--- src/rtl/fccc_lock_sequencer.sv ---
// fccc_lock_sequencer: brings up fabric and SCCB/APB peripheral resets
// once the PLL lock has been stable for a full window. Any later loss of
// lock forces every reset back on and bumps a saturating loss counter.
module fccc_lock_sequencer #(
  parameter int LOCK_STABLE_CYCLES = 16,
  parameter int STAGE_DELAY        = 4,
  parameter int SW_RST_CYCLES      = 8,
  parameter int CNT_W              = 4
) (
  input  logic             PCLK,
  input  logic             PRESETN,
  input  logic             LOCK,
  input  logic             SOFT_RST_REQ,
  output logic             FAB_RESET_N,
  output logic             PERIPH_RESET_N,
  output logic             READY,
  output logic [CNT_W-1:0] LOCK_LOSS_CNT,
  output logic [2:0]       STATE
);

  // The delay counter only ever has to reach the largest terminal value
  // minus one, so sizing it on the largest delay keeps it from wrapping.
  localparam int MAX_AB  = (LOCK_STABLE_CYCLES > STAGE_DELAY) ? LOCK_STABLE_CYCLES : STAGE_DELAY;
  localparam int MAX_CYC = (MAX_AB > SW_RST_CYCLES) ? MAX_AB : SW_RST_CYCLES;
  localparam int CTR_W   = $clog2(MAX_CYC);

  localparam logic [CTR_W-1:0] STAB_LAST  = CTR_W'(LOCK_STABLE_CYCLES - 1);
  localparam logic [CTR_W-1:0] STAGE_LAST = CTR_W'(STAGE_DELAY - 1);
  localparam logic [CTR_W-1:0] SW_LAST    = CTR_W'(SW_RST_CYCLES - 1);

  typedef enum logic [2:0] {
    WAIT_LOCK  = 3'd0,
    STABILIZE  = 3'd1,
    REL_FAB    = 3'd2,
    REL_PERIPH = 3'd3,
    RUN        = 3'd4,
    SW_RESET   = 3'd5
  } state_t;

  state_t             state_q, state_d;
  logic [CTR_W-1:0]   cnt_q, cnt_d;
  logic [CNT_W-1:0]   loss_cnt_q, loss_cnt_d;
  logic               sync1_q, sync1_d;
  logic               lock_s_q, lock_s_d;
  logic               fab_reset_n_q, fab_reset_n_d;
  logic               periph_reset_n_q, periph_reset_n_d;
  logic               ready_q, ready_d;
  logic               lock_lost;

  // Next-state, delay counter, loss counter and registered output decode.
  always_comb begin
    state_d    = state_q;
    cnt_d      = cnt_q;
    loss_cnt_d = loss_cnt_q;
    sync1_d    = LOCK;
    lock_s_d   = sync1_q;
    lock_lost  = 1'b0;

    case (state_q)
      WAIT_LOCK: begin
        if (lock_s_q) begin
          state_d = STABILIZE;
          cnt_d   = '0;
        end
      end
      STABILIZE: begin
        if (!lock_s_q) begin
          state_d = WAIT_LOCK;
          cnt_d   = '0;
        end else if (cnt_q == STAB_LAST) begin
          state_d = REL_FAB;
          cnt_d   = '0;
        end else begin
          cnt_d = cnt_q + 1'b1;
        end
      end
      REL_FAB: begin
        if (cnt_q == STAGE_LAST) begin
          state_d = REL_PERIPH;
          cnt_d   = '0;
        end else begin
          cnt_d = cnt_q + 1'b1;
        end
      end
      REL_PERIPH: begin
        if (cnt_q == STAGE_LAST) begin
          state_d = RUN;
          cnt_d   = '0;
        end else begin
          cnt_d = cnt_q + 1'b1;
        end
      end
      RUN: begin
        if (SOFT_RST_REQ) begin
          state_d = SW_RESET;
          cnt_d   = '0;
        end
      end
      SW_RESET: begin
        if (cnt_q == SW_LAST) begin
          state_d = REL_PERIPH;
          cnt_d   = '0;
        end else begin
          cnt_d = cnt_q + 1'b1;
        end
      end
      default: begin
        state_d = WAIT_LOCK;
        cnt_d   = '0;
      end
    endcase

    // Losing lock after the first release wins over everything else.
    if (!lock_s_q && (state_q == REL_FAB || state_q == REL_PERIPH ||
                      state_q == RUN || state_q == SW_RESET)) begin
      lock_lost = 1'b1;
    end
    if (lock_lost) begin
      state_d = WAIT_LOCK;
      cnt_d   = '0;
      if (loss_cnt_q != {CNT_W{1'b1}}) begin
        loss_cnt_d = loss_cnt_q + 1'b1;
      end
    end

    fab_reset_n_d    = (state_d == REL_FAB) || (state_d == REL_PERIPH) ||
                       (state_d == RUN) || (state_d == SW_RESET);
    periph_reset_n_d = (state_d == REL_PERIPH) || (state_d == RUN);
    ready_d          = (state_d == RUN);
  end

  // State, counters, synchronizer and output registers.
  always_ff @(posedge PCLK or negedge PRESETN) begin
    if (!PRESETN) begin
      state_q          <= WAIT_LOCK;
      cnt_q            <= '0;
      loss_cnt_q       <= '0;
      sync1_q          <= 1'b0;
      lock_s_q         <= 1'b0;
      fab_reset_n_q    <= 1'b0;
      periph_reset_n_q <= 1'b0;
      ready_q          <= 1'b0;
    end else begin
      state_q          <= state_d;
      cnt_q            <= cnt_d;
      loss_cnt_q       <= loss_cnt_d;
      sync1_q          <= sync1_d;
      lock_s_q         <= lock_s_d;
      fab_reset_n_q    <= fab_reset_n_d;
      periph_reset_n_q <= periph_reset_n_d;
      ready_q          <= ready_d;
    end
  end

  assign FAB_RESET_N    = fab_reset_n_q;
  assign PERIPH_RESET_N = periph_reset_n_q;
  assign READY          = ready_q;
  assign LOCK_LOSS_CNT  = loss_cnt_q;
  assign STATE          = state_q;

endmodule

--- config.mk ---
export PLATFORM = asap7
export DESIGN_NAME = fccc_lock_sequencer
export DESIGN_NICKNAME = d
export VERILOG_FILES = /design/src/rtl/fccc_lock_sequencer.sv
export SDC_FILE = /design/constraint.sdc
export NUM_CORES = 1
export LEC_CHECK = 0
export ABC_AREA = 1
export BUFFER_PORTS_ARGS = -buffer_cell BUFx2_ASAP7_75t_R
export CORE_ASPECT_RATIO = 1.5
export CORE_UTILIZATION = 40
export CORNER = TC
export CTS_CLUSTER_DIAMETER = 10
export DETAILED_ROUTE_END_ITERATION = 7
export HOLD_SLACK_MARGIN = 8.0
export SLEW_MARGIN = 5
export SYNTH_ARGS = -nofsm -noshare
export SYNTH_HDL_FRONTEND = slang
export SYNTH_SLANG_ARGS = --single-unit
export TNS_END_PERCENT = 50
--- constraint.sdc ---
# times in ps, capacitances in fF
create_clock -name PCLK -period 340 [get_ports PCLK]
set_input_delay 17 -clock PCLK [delete_from_list [all_inputs] [get_ports PCLK]]
set_output_delay 17 -clock PCLK [all_outputs]
set_load 2 [all_outputs]
==> qor.csv, run 1 <==
stage,metric,value,unit
routing,dr_wl_m3,145,um
cells_and_area,design_area,18.9,um2
cts,cts.path.max_buffers,2,
cells_and_area,regArea,6.07,um2
timing,tightest_slew,105,ps
outcome,status,completed,
min_path,hold_path.startpoint,SOFT_RST_REQ,
critical_path,reg2reg_from,STATE[2]$_DFF_PN0_,
routing,drt_iter0_markers,5,
critical_path,critPathLaunchType,flip-flop,
global_routing,grt.m4_usage,1.67,%
cells_and_area,syn2layout_area_growth,24.1,%
routing,via_per_inst,4.74,
synth,syn-instance-count,110,
cells_and_area,num_antenna_cells,0,
timing,period_share,80.6,%
timing,hold_violations,0,
timing,rsz0062_at_grt,false,
min_path,hp-class,primary input to flip-flop,
place,dp_hpwl,214,um
floorplan,chipHeight,9.55,um
global_routing,grt_pass1_wl,450,um
critical_path,required,370,ps
timing,relSlewSlack,67.3,%
routing,antenna_left,0,
cells_and_area,n_fill_cell,207,
routing,drc,0,
critical_path,cp_data_arrival_time,304,ps
cts,cts_tree,built,
pwr,vdd_drop_max,1.93,mV
synth,ys_types,27,
global_routing,track_usage,5.31,%
routing,drt-m2-wl,86,um
place,placed_cell_area,18.0,um2
cts,clk_pin_slew_worst_paths,28,ps
critical_path,critPathKind,flip-flop to flip-flop,
cells_and_area,multi_input_area,7.63,um2
critical_path,crit_path_max_incr_delay,104,ps
floorplan,coreArea,36.2,um2
cts,cts_buffers,3,
global_routing,globalRouteOverflowTotal,0,
global_routing,use_m3,11.8,%
cells_and_area,drive_above_1_share,28.1,%
cts,cts.sinks,16,
cts,root_buffer,BUFx2,
critical_path,cp_max_fo,5,
critical_path,path_cells,INVx8 -> NOR2x2 -> OAI21x1 -> INVx4 -> AOI21x1 -> NAND3x2 -> NAND2x2,
critical_path,crit_start,STATE[2]$_DFF_PN0_,
floorplan,start_util,42.0,%
critical_path,crit_path_top_delay_cell,DFFASRHQNx1,
cts,ctsResizeCount,0,
cts,ctsHtreeMaxLevel,1,
place,port_buffers,13,
critical_path,endpoint_kind,flip-flop,
timing,finalSetupViolations,0,
job,timing.max_cap.violations,0,
global_routing,grt_pass1_vias,999,
cells_and_area,nets,151,
global_routing,grt_util_m2,10.2,%
timing,finalMaxSlewViolations,0,
synth,syn_avg_cell_area,0.138,um2
synth,ys_warn_count,1,
routing,wl,256,um
timing,final.min_clock_period,274,ps
cts,clk_latency,45,ps
timing,skew,4.15,ps
floorplan,die_w,7.03,um
synth,ys_seq_elements,16,
routing,dr.pass1.iters,2,
timing,max_freq,3650,MHz
synth,yosysSeqAreaShare,39.9,%
global_routing,grt_start_max_net_pins,17,
floorplan,io_pins,14,
pwr,powerDensity,5350,nW/um2
place,place_congestion,0.517,
floorplan,row_count,27,
critical_path,path_delay_family,flip-flops,
timing,tns,0,ps
floorplan,die_area,67.2,um2
pwr,p_leak,13.9,nW
critical_path,critPathBufInv,2,
routing,via_count,948,
global_routing,grt-busiest-layer,M3,
routing,dr_wl_m4,16,um
routing,wire_per_inst,1.28,um
synth,syn-cell-area,15.2,um2
-- through the flow --
| stage | total power, mW | cells | worst slack (ps) | util, % | hold WS [ps] |
|---|---|---|---|---|---|
| final | 0.101 | 200 | 66.1 | 52.1 | 14.8 |
| after CTS | 0.102 | 200 | 64.1 | 52.1 | 14.8 |
| after detailed placement | 0.0637 | 190 | 65.6 | 49.8 | 22.6 |
| after global routing | 0.105 | 200 | 55.3 | 52.1 | 16.4 |
| after floorplan | 0.0603 | 125 | 91.4 | - | -4.16 |
| after global placement | 0.0636 | 190 | 71.4 | 49.8 | 22.5 |
-- sequential cells by signal (all words and copies together), names as in the netlist --
name / flops
LOCK_LOSS_CNT: 4
cnt_q: 4
STATE: 3
FAB_RESET_N: 1
PERIPH_RESET_N: 1
READY: 1
lock_s_d: 1
lock_s_q: 1
-- report_power, final --
| part | switching [mW] | internal, mW | leakage [nW] |
|---|---|---|---|
| clock | 0.0184 | 0.0189 | 0.443 |
| sequential | 0.00475 | 0.0388 | 2.41 |
| combinational | 0.0129 | 0.00717 | 11.1 |
-- cell families (layout without fill, tap and decap cells) --
| family | after synthesis | in the layout | synth area share [%] |
|---|---|---|---|
| xor gates and xnor gates | 3 | 3 | 3.16 |
| AOI/OAI and AO/OA | 22 | 22 | 16.2 |
| DFF | 16 | 16 | 39.9 |
| and+or+nand+nor | 45 | 45 | 30.8 |
| other | 1 | 16 | 0.288 |
| buffers and inverters | 23 | 44 | 9.68 |
-- worst paths after layout --
kind	to	slack (ps)	cells after the start
setup / recovery	PERIPH_RESET_N$_DFF_PN0_	66	7
hold / removal	cnt_q[1]$_DFFE_PN0P_	15	4
max in group asynchronous	READY$_DFF_PN0_	296	4
min in group asynchronous	cnt_q[3]$_DFFE_PN0P_	19	4
setup reg to reg	PERIPH_RESET_N$_DFF_PN0_	66	7
hold reg to reg	lock_s_q$_DFF_PN0_	48	1
-- area by class of cell --
class                   instances  share of cell area, %
multi-input cells              70                   40.4
well taps                      54                   8.35
flip-flops and latches         16                   32.1
inverters                      21                   5.95
repair buffers                 19                   7.34
tie cells                      16                   3.71
clock buffers                   4                   2.09
-- synth_stat cells --
cell type	instances	share of area, %
DFFASRHQNx1	16	40
INVx1	16	4.6
NOR2x1	15	8.6
NAND2x1	14	8.1
OAI21x1	8	6.1
AOI21x1	6	4.6
AO21x1	4	2.3
AND2x2	3	1.7
NAND3x1	3	3.2
XOR2x2	3	3.2
AND3x1	2	1.2
INVx2	2	0.77
NOR2x2	2	1.9
NOR3x1	2	2.1
OA21x2	2	1.3
AO22x1	1	0.86
AOI22x1	1	0.96
BUFx12f	1	1.7
BUFx3	1	0.58
INVx3	1	0.48
INVx4	1	0.58
INVx8	1	0.96
NAND2x2	1	0.96
NAND3x2	1	1.9
OR2x2	1	0.58
OR3x1	1	0.58
TIEHIx1	1	0.29
-- cells in the final DEF (no fill, tap or decap), types with 2 or more instances in the layout --
cell / Yosys / routed
AND2x2: 3 / 3
AND3x1: 2 / 2
AO21x1: 4 / 4
AOI21x1: 6 / 6
BUFx2: 0 / 22
DFFASRHQNx1: 16 / 16
INVx1: 16 / 16
INVx2: 2 / 2
NAND2x1: 14 / 14
NAND3x1: 3 / 3
NOR2x1: 15 / 15
NOR2x2: 2 / 2
NOR3x1: 2 / 2
OA21x2: 2 / 2
OAI21x1: 8 / 8
TIEHIx1: 1 / 16
XOR2x2: 3 / 3
-- metal layers --
metal	part of all wire, %	up-vias
M1	-	393
M6	0	0
M7	0	-
M2	34	516
M5	3.1	0
M4	6.3	12
M3	57	27
-- what timing repair did --
item                      in CTS  in global routing
setup buffers                  0                  0
hold buffers                   6                  0
hold endpoints to repair      17                  0
-- worst min-delay path, stage by stage --
cell and delay [ps]:
BUFx2 16, OAI21x1 10, NAND3x1 20, AOI22x1 14
No activity file was read; power rests on OpenSTA's default activity.
==> run 2: changes to the inputs <==
--- a/config.mk
+++ b/config.mk
@@ -5,7 +5,7 @@
 export SDC_FILE = /design/constraint.sdc
 export NUM_CORES = 1
 export LEC_CHECK = 0
-export ABC_AREA = 1
+export ABC_AREA = 0
 export BUFFER_PORTS_ARGS = -buffer_cell BUFx2_ASAP7_75t_R
 export CORE_ASPECT_RATIO = 1.5
 export CORE_UTILIZATION = 40
==> constraint.sdc (replaced) <==
# times in ps, capacitances in fF
create_clock -name PCLK -period 283 [get_ports PCLK]
set_input_delay 14.15 -clock PCLK [delete_from_list [all_inputs] [get_ports PCLK]]
set_output_delay 14.15 -clock PCLK [all_outputs]
set_load 2 [all_outputs]
==> run 2 against run 1 <==
Compared with the run above:
- sequential power is essentially flat
- critical path depth fell by 2
- largest cell class unchanged
- worst hold slack better by 0.24 ps
- highest routed layer unchanged
- synthesized cell count fell by 14%
- register-to-register slack worse by 41 ps
- non-clock buffer count grew 1
- final area is 9.7% lower
==> qor.csv, run 2 <==
stage,metric,value,unit,change
critical_path,reg2reg_from,STATE[0]$_DFF_PN0_,,
place,place_congestion,0.503,,-2.8%
critical_path,crit_start,STATE[0]$_DFF_PN0_,,
pwr,p_clk_share,44.5,%,+7.5 points
critical_path,crit_path_top_delay_cell,DFFASRHQNx1,,
cts,root_buffer,BUFx2,,
critical_path,critPathKind,flip-flop to flip-flop,,
synth,synth_top_area_cell,DFFASRHQNx1,,
timing,tns,0,ps,unchanged
timing,period_share,91.1,%,+11 points
routing,via_count,983,,+3.7%
critical_path,endpoint_kind,flip-flop,,
pwr,p_leak,12.5,nW,-10%
synth,ys_seq_elements,16,,unchanged
routing,drc,0,,unchanged
cells_and_area,nets,136,,-9.9%
min_path,hp-class,primary input to asynchronous set/reset pin,,
timing,max_freq,3880,MHz,+6.3%
timing,finalSetupViolations,0,,unchanged
routing,drt_iter0_markers,4,,-1
synth,syn-cell-area,13.4,um2,-12%
pwr,power.switching,30.8,uW,-14%
synth,synth_top_area_share,45.3,%,+5.4 points
floorplan,die_w,6.73,um,-4.4%
floorplan,chipHeight,9.09,um,-4.8%
pwr,powerDensity,5860,nW/um2,+9.6%
cts,cts_tree,built,,
synth,async_reset_ff_share,100,%,unchanged
cts,cts_buffers,3,,unchanged
cts,ctsHtreeMaxLevel,1,,unchanged
synth,ys_types,31,,+15%
critical_path,path_cells,OR5x1 -> AND4x1 -> NOR2x1 -> AND4x2 -> AO21x2,,
cts,cts.path.max_buffers,2,,unchanged
critical_path,critPathLaunchType,flip-flop,,
pwr,p_seq_share,43.4,%,+0.2 points
floorplan,die_area,61.1,um2,-9.0%
timing,hold_violations,0,,unchanged
critical_path,path_delay_family,simple AND/OR/NAND/NOR gates,,
cts,cts_setup_buffers,0,,unchanged
timing,final.min_clock_period,258,ps,-16.2 ps
timing,tightest_slew,80.8,ps,-23.9 ps
synth,syn-instance-count,95,,-14%
global_routing,grt_pass1_vias,931,,-6.8%
critical_path,cp_max_fo,7,,+2
timing,setup_slack,25.3,ps,-40.8 ps
timing,rsz0062_at_grt,false,,
critical_path,crit_path_max_incr_delay,94,ps,-10 ps
cells_and_area,drive_above_1_share,39.7,%,+12 points
synth,yosysSeqAreaShare,45.3,%,+5.4 points
cells_and_area,design_area,17.0,um2,-9.7%
global_routing,grt_pass1_wl,433,um,-3.8%
cells_and_area,syn2layout_area_growth,27.2,%,
place,placed_cell_area,16.2,um2,-10%
floorplan,io_pins,14,,unchanged
routing,wire_per_inst,1.44,um,+13%
place,place_ws,29.2,ps,-36.4 ps
cts,clk_pin_slew_worst_paths,31,ps,+3 ps
synth,synth.most_common_cell,DFFASRHQNx1,,
cells_and_area,mostFrequentLayoutCells,"BUFx2, DFFASRHQNx1, TIEHIx1, INVx1, OA21x2",,
pwr,vdd_drop_max,1.91,mV,-0.82%
cts,clk_latency,45,ps,about the same
global_routing,grt_start_max_net_pins,17,,unchanged
global_routing,track_usage,5.87,%,+0.56 points
critical_path,cp_data_arrival_time,288,ps,-16 ps
cells_and_area,num_antenna_cells,0,,unchanged
place,dp_hpwl,207,um,-3.3%
critical_path,required,313,ps,-57 ps
place,port_buffers,13,,unchanged
floorplan,coreArea,31.7,um2,-12%
floorplan,start_util,42.3,%,+0.26 points
outcome,status,completed,,
cts,cts.sinks,16,,unchanged
global_routing,globalRouteOverflowTotal,0,,unchanged
floorplan,row_count,25,,-7.4%
synth,syn_avg_cell_area,0.141,um2,+2.0%
pwr,swShare,30.8,%,-4.8 points
pwr,finalPower,100,uW,-1.0%
timing,whs,15.1,ps,+0.241 ps
cells_and_area,layout_commonest_cell,BUFx2,,
routing,dr.pass1.iters,2,,unchanged
job,timing.max_cap.violations,0,,unchanged
synth,synthTopCellsByArea,"DFFASRHQNx1, OA21x2, INVx1, AND2x2, NAND2x1",,
timing,skew,4.85,ps,+0.703 ps
synth,ys.flop_type,DFFASRHQNx1,,
critical_path,critPathBufInv,0,,-2
routing,antenna_left,0,,unchanged
synth,synthTopCellsByCount,"DFFASRHQNx1, INVx1, OA21x2",,
routing,wl,261,um,+2.0%
timing,relSlewSlack,74.7,%,+7.5 points
routing,via_per_inst,5.43,,+15%
pwr,p_int,69.1,uW,+6.5%
timing,finalMaxSlewViolations,0,,unchanged
synth,ys_warn_count,1,,unchanged
pwr,p_comb_share,12.1,%,-7.8 points
==> run 2: cell types whose count changed after synthesis, sizes merged, moves of 5 or more <==
| cell | previous run | this run |
|---|---|---|
| NOR2 | 17 | 2 |
| OA21 | 2 | 7 |
| OAI21 | 8 | 1 |
| NAND2 | 15 | 6 |
| INV | 21 | 16 |
==> run 2: cells by family after synthesis <==
| family | count (synthesis) | share of synthesized area, % |
|---|---|---|
| AO/OA/AOI/OAI | 23 | 18.6 |
| XOR/XNOR | 1 | 1.31 |
| buffers and inverters | 19 | 8.49 |
| flip-flops | 16 | 45.3 |
| other | 1 | 0.326 |
| AND/OR/NAND/NOR | 35 | 26.0 |
==> run 2: power by group through the flow <==
stage	Clock [mW]	Combinational (mW)	Sequential [mW]
3_3_place_gp	0	0.0105	0.0447
6_report	0.0445	0.0121	0.0434
3_5_place_dp	0	0.0106	0.0447
4_1_cts	0.0454	0.0120	0.0433
5_1_grt	0.0466	0.0128	0.0435
2_1_floorplan	0	0.00790	0.0443
==> run 2: per-stage QoR <==
| stage | instances | utilization, % |
|---|---|---|
| after floorplan | 110 | - |
| after global placement | 171 | 51.1 |
| after detailed placement | 171 | 51.1 |
| after CTS | 181 | 53.7 |
| after global routing | 181 | 53.7 |
| final | 181 | 53.7 |
==> run 2: repair_timing <==
action / in CTS / in global routing
hold endpoints to repair: 17 / 0
endpoints found under the setup margin: 0 / 0
gates resized for setup: 0 / 0
hold buffers: 6 / 0
==> run 2: path summary, 6_finish.rpt <==
| kind | end | slack (ps) | cells past startpoint |
|---|---|---|---|
| setup / recovery | PERIPH_RESET_N$_DFF_PN0_ | 25 | 5 |
| hold / removal | LOCK_LOSS_CNT[1]$_DFFE_PN0P_ | 15 | 4 |
| setup reg to reg | PERIPH_RESET_N$_DFF_PN0_ | 25 | 5 |
| hold reg to reg | lock_s_q$_DFF_PN0_ | 47 | 1 |
| max in group asynchronous | LOCK_LOSS_CNT[0]$_DFFE_PN0P_ | 239 | 4 |
| min in group PCLK | lock_s_d$_DFF_PN0_ | 16 | 4 |
==> run 2: cell type report <==
class                           instances  area (um2)
Fill cell                             204        14.7
Multi-Input combinational cell         59        6.15
Sequential cell                        16        6.07
Timing Repair Buffer                   20        1.47
Tap cell                               50        1.46
Inverter                               16       0.802
Tie cell                               16       0.700
Clock buffer                            4       0.394
==> run 2: worst register-to-register path, stage delays in order (launching register included) <==
cell and delay (ps):
DFFASRHQNx1 94, OR5x1 57, AND4x1 22, NOR2x1 16
AND4x2 38, AO21x2 18
==> run 2: routing by layer <==
metal / track usage, % / routed length (um) / vias up / share of wire, %
M7: 0 / 0 / - / 0
M6: 0 / 0 / 0 / 0
M5: 2.56 / 9 / 0 / 3.4
M4: 1.08 / 14 / 12 / 5.4
M3: 13.9 / 157 / 46 / 60
M2: 10.5 / 80 / 548 / 31
M1: - / - / 377 / -
==> run 3: changes to the inputs <==
--- a/config.mk
+++ b/config.mk
@@ -6,12 +6,12 @@
 export NUM_CORES = 1
 export LEC_CHECK = 0
 export ABC_AREA = 0
-export BUFFER_PORTS_ARGS = -buffer_cell BUFx2_ASAP7_75t_R
 export CORE_ASPECT_RATIO = 1.5
 export CORE_UTILIZATION = 40
 export CORNER = TC
 export CTS_CLUSTER_DIAMETER = 10
 export DETAILED_ROUTE_END_ITERATION = 7
+export DONT_BUFFER_PORTS = 1
 export HOLD_SLACK_MARGIN = 8.0
 export SLEW_MARGIN = 5
 export SYNTH_ARGS = -nofsm -noshare
==> run 3 against run 2 <==
Compared with the run above:
- worst setup slack improved by 2.9 ps
- critical path depth unchanged
- sequential cell count unchanged
- maximum frequency increased by 1.1%
- sequential power about the same
- global-route usage decreased by 0.27 points
- register-to-register slack improved by 3 ps
- total power decreased by 1.4%
- clock skew decreased by 1.0 ps
==> qor.csv, run 3 (synthesized netlist as in run 2, its figures left out) <==
stage,metric,value,unit,change
timing,finalMaxSlewViolations,0,,unchanged
routing,wl,247,um,-5.4%
outcome,status,completed,,
min_path,hp-class,primary input to flip-flop,,
routing,dr_wl_m4,20,um,+43%
global_routing,grt_pass1_vias,892,,-4.2%
cts,root_buffer,BUFx2,,
floorplan,chipHeight,9.09,um,unchanged
cts,cts.sinks,16,,unchanged
cts,cts_setup_buffers,0,,unchanged
pwr,p_clk_share,44.0,%,-0.5 points
critical_path,critPathLaunchType,flip-flop,,
routing,drt_iter0_markers,5,,+1
place,place_congestion,0.510,,+1.5%
timing,finalSetupViolations,0,,unchanged
floorplan,die_w,6.73,um,unchanged
global_routing,globalRouteOverflowTotal,0,,unchanged
pwr,p_leak,11.6,nW,-6.9%
cells_and_area,num_antenna_cells,0,,unchanged
cells_and_area,final_cell_count_no_fill,173,,-4.4%
critical_path,critPathKind,flip-flop to flip-flop,,
floorplan,die_area,61.1,um2,unchanged
timing,tns,0,ps,unchanged
critical_path,cp_data_arrival_time,285,ps,-3 ps
pwr,powerDensity,5980,nW/um2,+1.9%
place,dp_hpwl,189,um,-8.6%
cells_and_area,nets,128,,-5.9%
cells_and_area,design_area,16.5,um2,-3.3%
cts,cts.path.max_buffers,2,,unchanged
routing,antenna_left,0,,unchanged
cts,cts_tree,built,,
cts,cts_buffers,3,,unchanged
critical_path,crit_path_max_incr_delay,93,ps,about the same
routing,wire_per_inst,1.43,um,-0.99%
timing,whs,18.1,ps,+2.98 ps
critical_path,required,313,ps,about the same
place,dp_cells,160,,-6.4%
routing,dr_wl_m3,141,um,-10%
timing,period_share,90.1,%,-1.0 points
timing,hold_violations,0,,unchanged
pwr,p_int,68.9,uW,-0.25%
job,timing.max_cap.violations,0,,unchanged
cells_and_area,drive_above_1_share,35.8,%,-3.9 points
routing,dr.pass1.iters,2,,unchanged
timing,final.min_clock_period,255,ps,-2.88 ps
critical_path,endpoint_kind,flip-flop,,
floorplan,coreArea,31.7,um2,unchanged
floorplan,start_util,42.3,%,unchanged
routing,drc,0,,unchanged
timing,max_freq,3920,MHz,+1.1%
timing,skew,3.84,ps,-1.01 ps
critical_path,path_cells,OR5x1 -> AND4x1 -> NOR2x1 -> AND4x2 -> AO21x2,,
cts,clk_pin_slew_worst_paths,28,ps,-3 ps
timing,rsz0062_at_grt,false,,
timing,relSlewSlack,72.8,%,-1.9 points
cells_and_area,n_fill_cell,187,,-8.3%
timing,tightest_slew,87.0,ps,+6.18 ps
critical_path,crit_path_top_delay_cell,DFFASRHQNx1,,
cts,postCtsHoldBufs,9,,+3
cells_and_area,syn2layout_area_growth,23.1,%,
global_routing,grt_start_max_net_pins,17,,unchanged
pwr,power.switching,29.6,uW,-4.0%
pwr,p_seq_share,44.1,%,+0.7 points
cts,ctsResizeCount,0,,unchanged
floorplan,io_pins,14,,unchanged
place,placed_cell_area,15.4,um2,-4.8%
pwr,vdd_drop_max,1.67,mV,-12%
global_routing,track_usage,5.60,%,-0.27 points
critical_path,cp_max_fo,7,,unchanged
routing,via_count,943,,-4.1%
global_routing,grt_pass1_wl,414,um,-4.4%
routing,drt-m2-wl,73,um,-8.8%
cells_and_area,mostFrequentLayoutCells,"DFFASRHQNx1, TIEHIx1, INVx1, BUFx2, OA21x2",,
pwr,swShare,30.0,%,-0.82 points
floorplan,row_count,25,,unchanged
pwr,p_comb_share,11.9,%,-0.2 points
cts,clk_latency,44,ps,about the same
routing,via_per_inst,5.45,,+0.37%
cts,ctsHtreeMaxLevel,1,,unchanged
place,port_buffers,0,,-13
run 3: path summary, 6_finish.rpt:
| path | startpoint | end | slack [ps] | depth (start not counted) |
|---|---|---|---|---|
| min | LOCK | lock_s_d$_DFF_PN0_ | 18 | 4 |
| max | STATE[0]$_DFF_PN0_ | PERIPH_RESET_N$_DFF_PN0_ | 28 | 5 |
| max in group asynchronous | PRESETN | READY$_DFF_PN0_ | 243 | 4 |
| min reg2reg | lock_s_d$_DFF_PN0_ | lock_s_q$_DFF_PN0_ | 47 | 1 |
| max reg2reg | STATE[0]$_DFF_PN0_ | PERIPH_RESET_N$_DFF_PN0_ | 28 | 5 |
| min in group asynchronous | PRESETN | cnt_q[2]$_DFFE_PN0P_ | 18 | 4 |
run 3: power by group through the flow:
stage	Clock (mW)	Sequential, mW	Combinational [mW]
2_1_floorplan	0	0.0443	0.00790
3_3_place_gp	0	0.0448	0.00818
3_5_place_dp	0	0.0448	0.00827
4_1_cts	0.0445	0.0434	0.0117
5_1_grt	0.0455	0.0435	0.0125
6_report	0.0434	0.0434	0.0117
run 3: cell type report:
cell class	instances	area, um2	area share (%)
sequential	16	6.07	36.8
tap	50	1.46	8.84
timing repair buffer	12	0.919	5.57
inverter	16	0.802	4.86
multi-input combinational	59	6.15	37.3
tie	16	0.700	4.24
clock buffer	4	0.394	2.39
run 3: routing by layer:
metal	global-route usage, %	share of wire, %
M7	0	0
M3	12.8	57
M6	0	0
M5	2.63	4.9
M4	1.00	8.1
M2	10.3	30
run 3: critical path: cells and delay by family (launching register included):
| family | cells | cell delay (ps) |
|---|---|---|
| simple gates | 4 | 130 |
| compound gates | 1 | 18 |
| flops | 1 | 93 |
run 3: through the flow:
| stage | utilization, % | power [mW] | setup slack (ps) |
|---|---|---|---|
| after detailed placement | 48.7 | 0.0530 | 33.5 |
| after CTS | 52.0 | 0.0996 | 30.0 |
| after floorplan | - | 0.0522 | 40.9 |
| after global routing | 52.0 | 0.102 | 24.9 |
| final | 52.0 | 0.0985 | 28.2 |
| after global placement | 48.7 | 0.0529 | 35.9 |
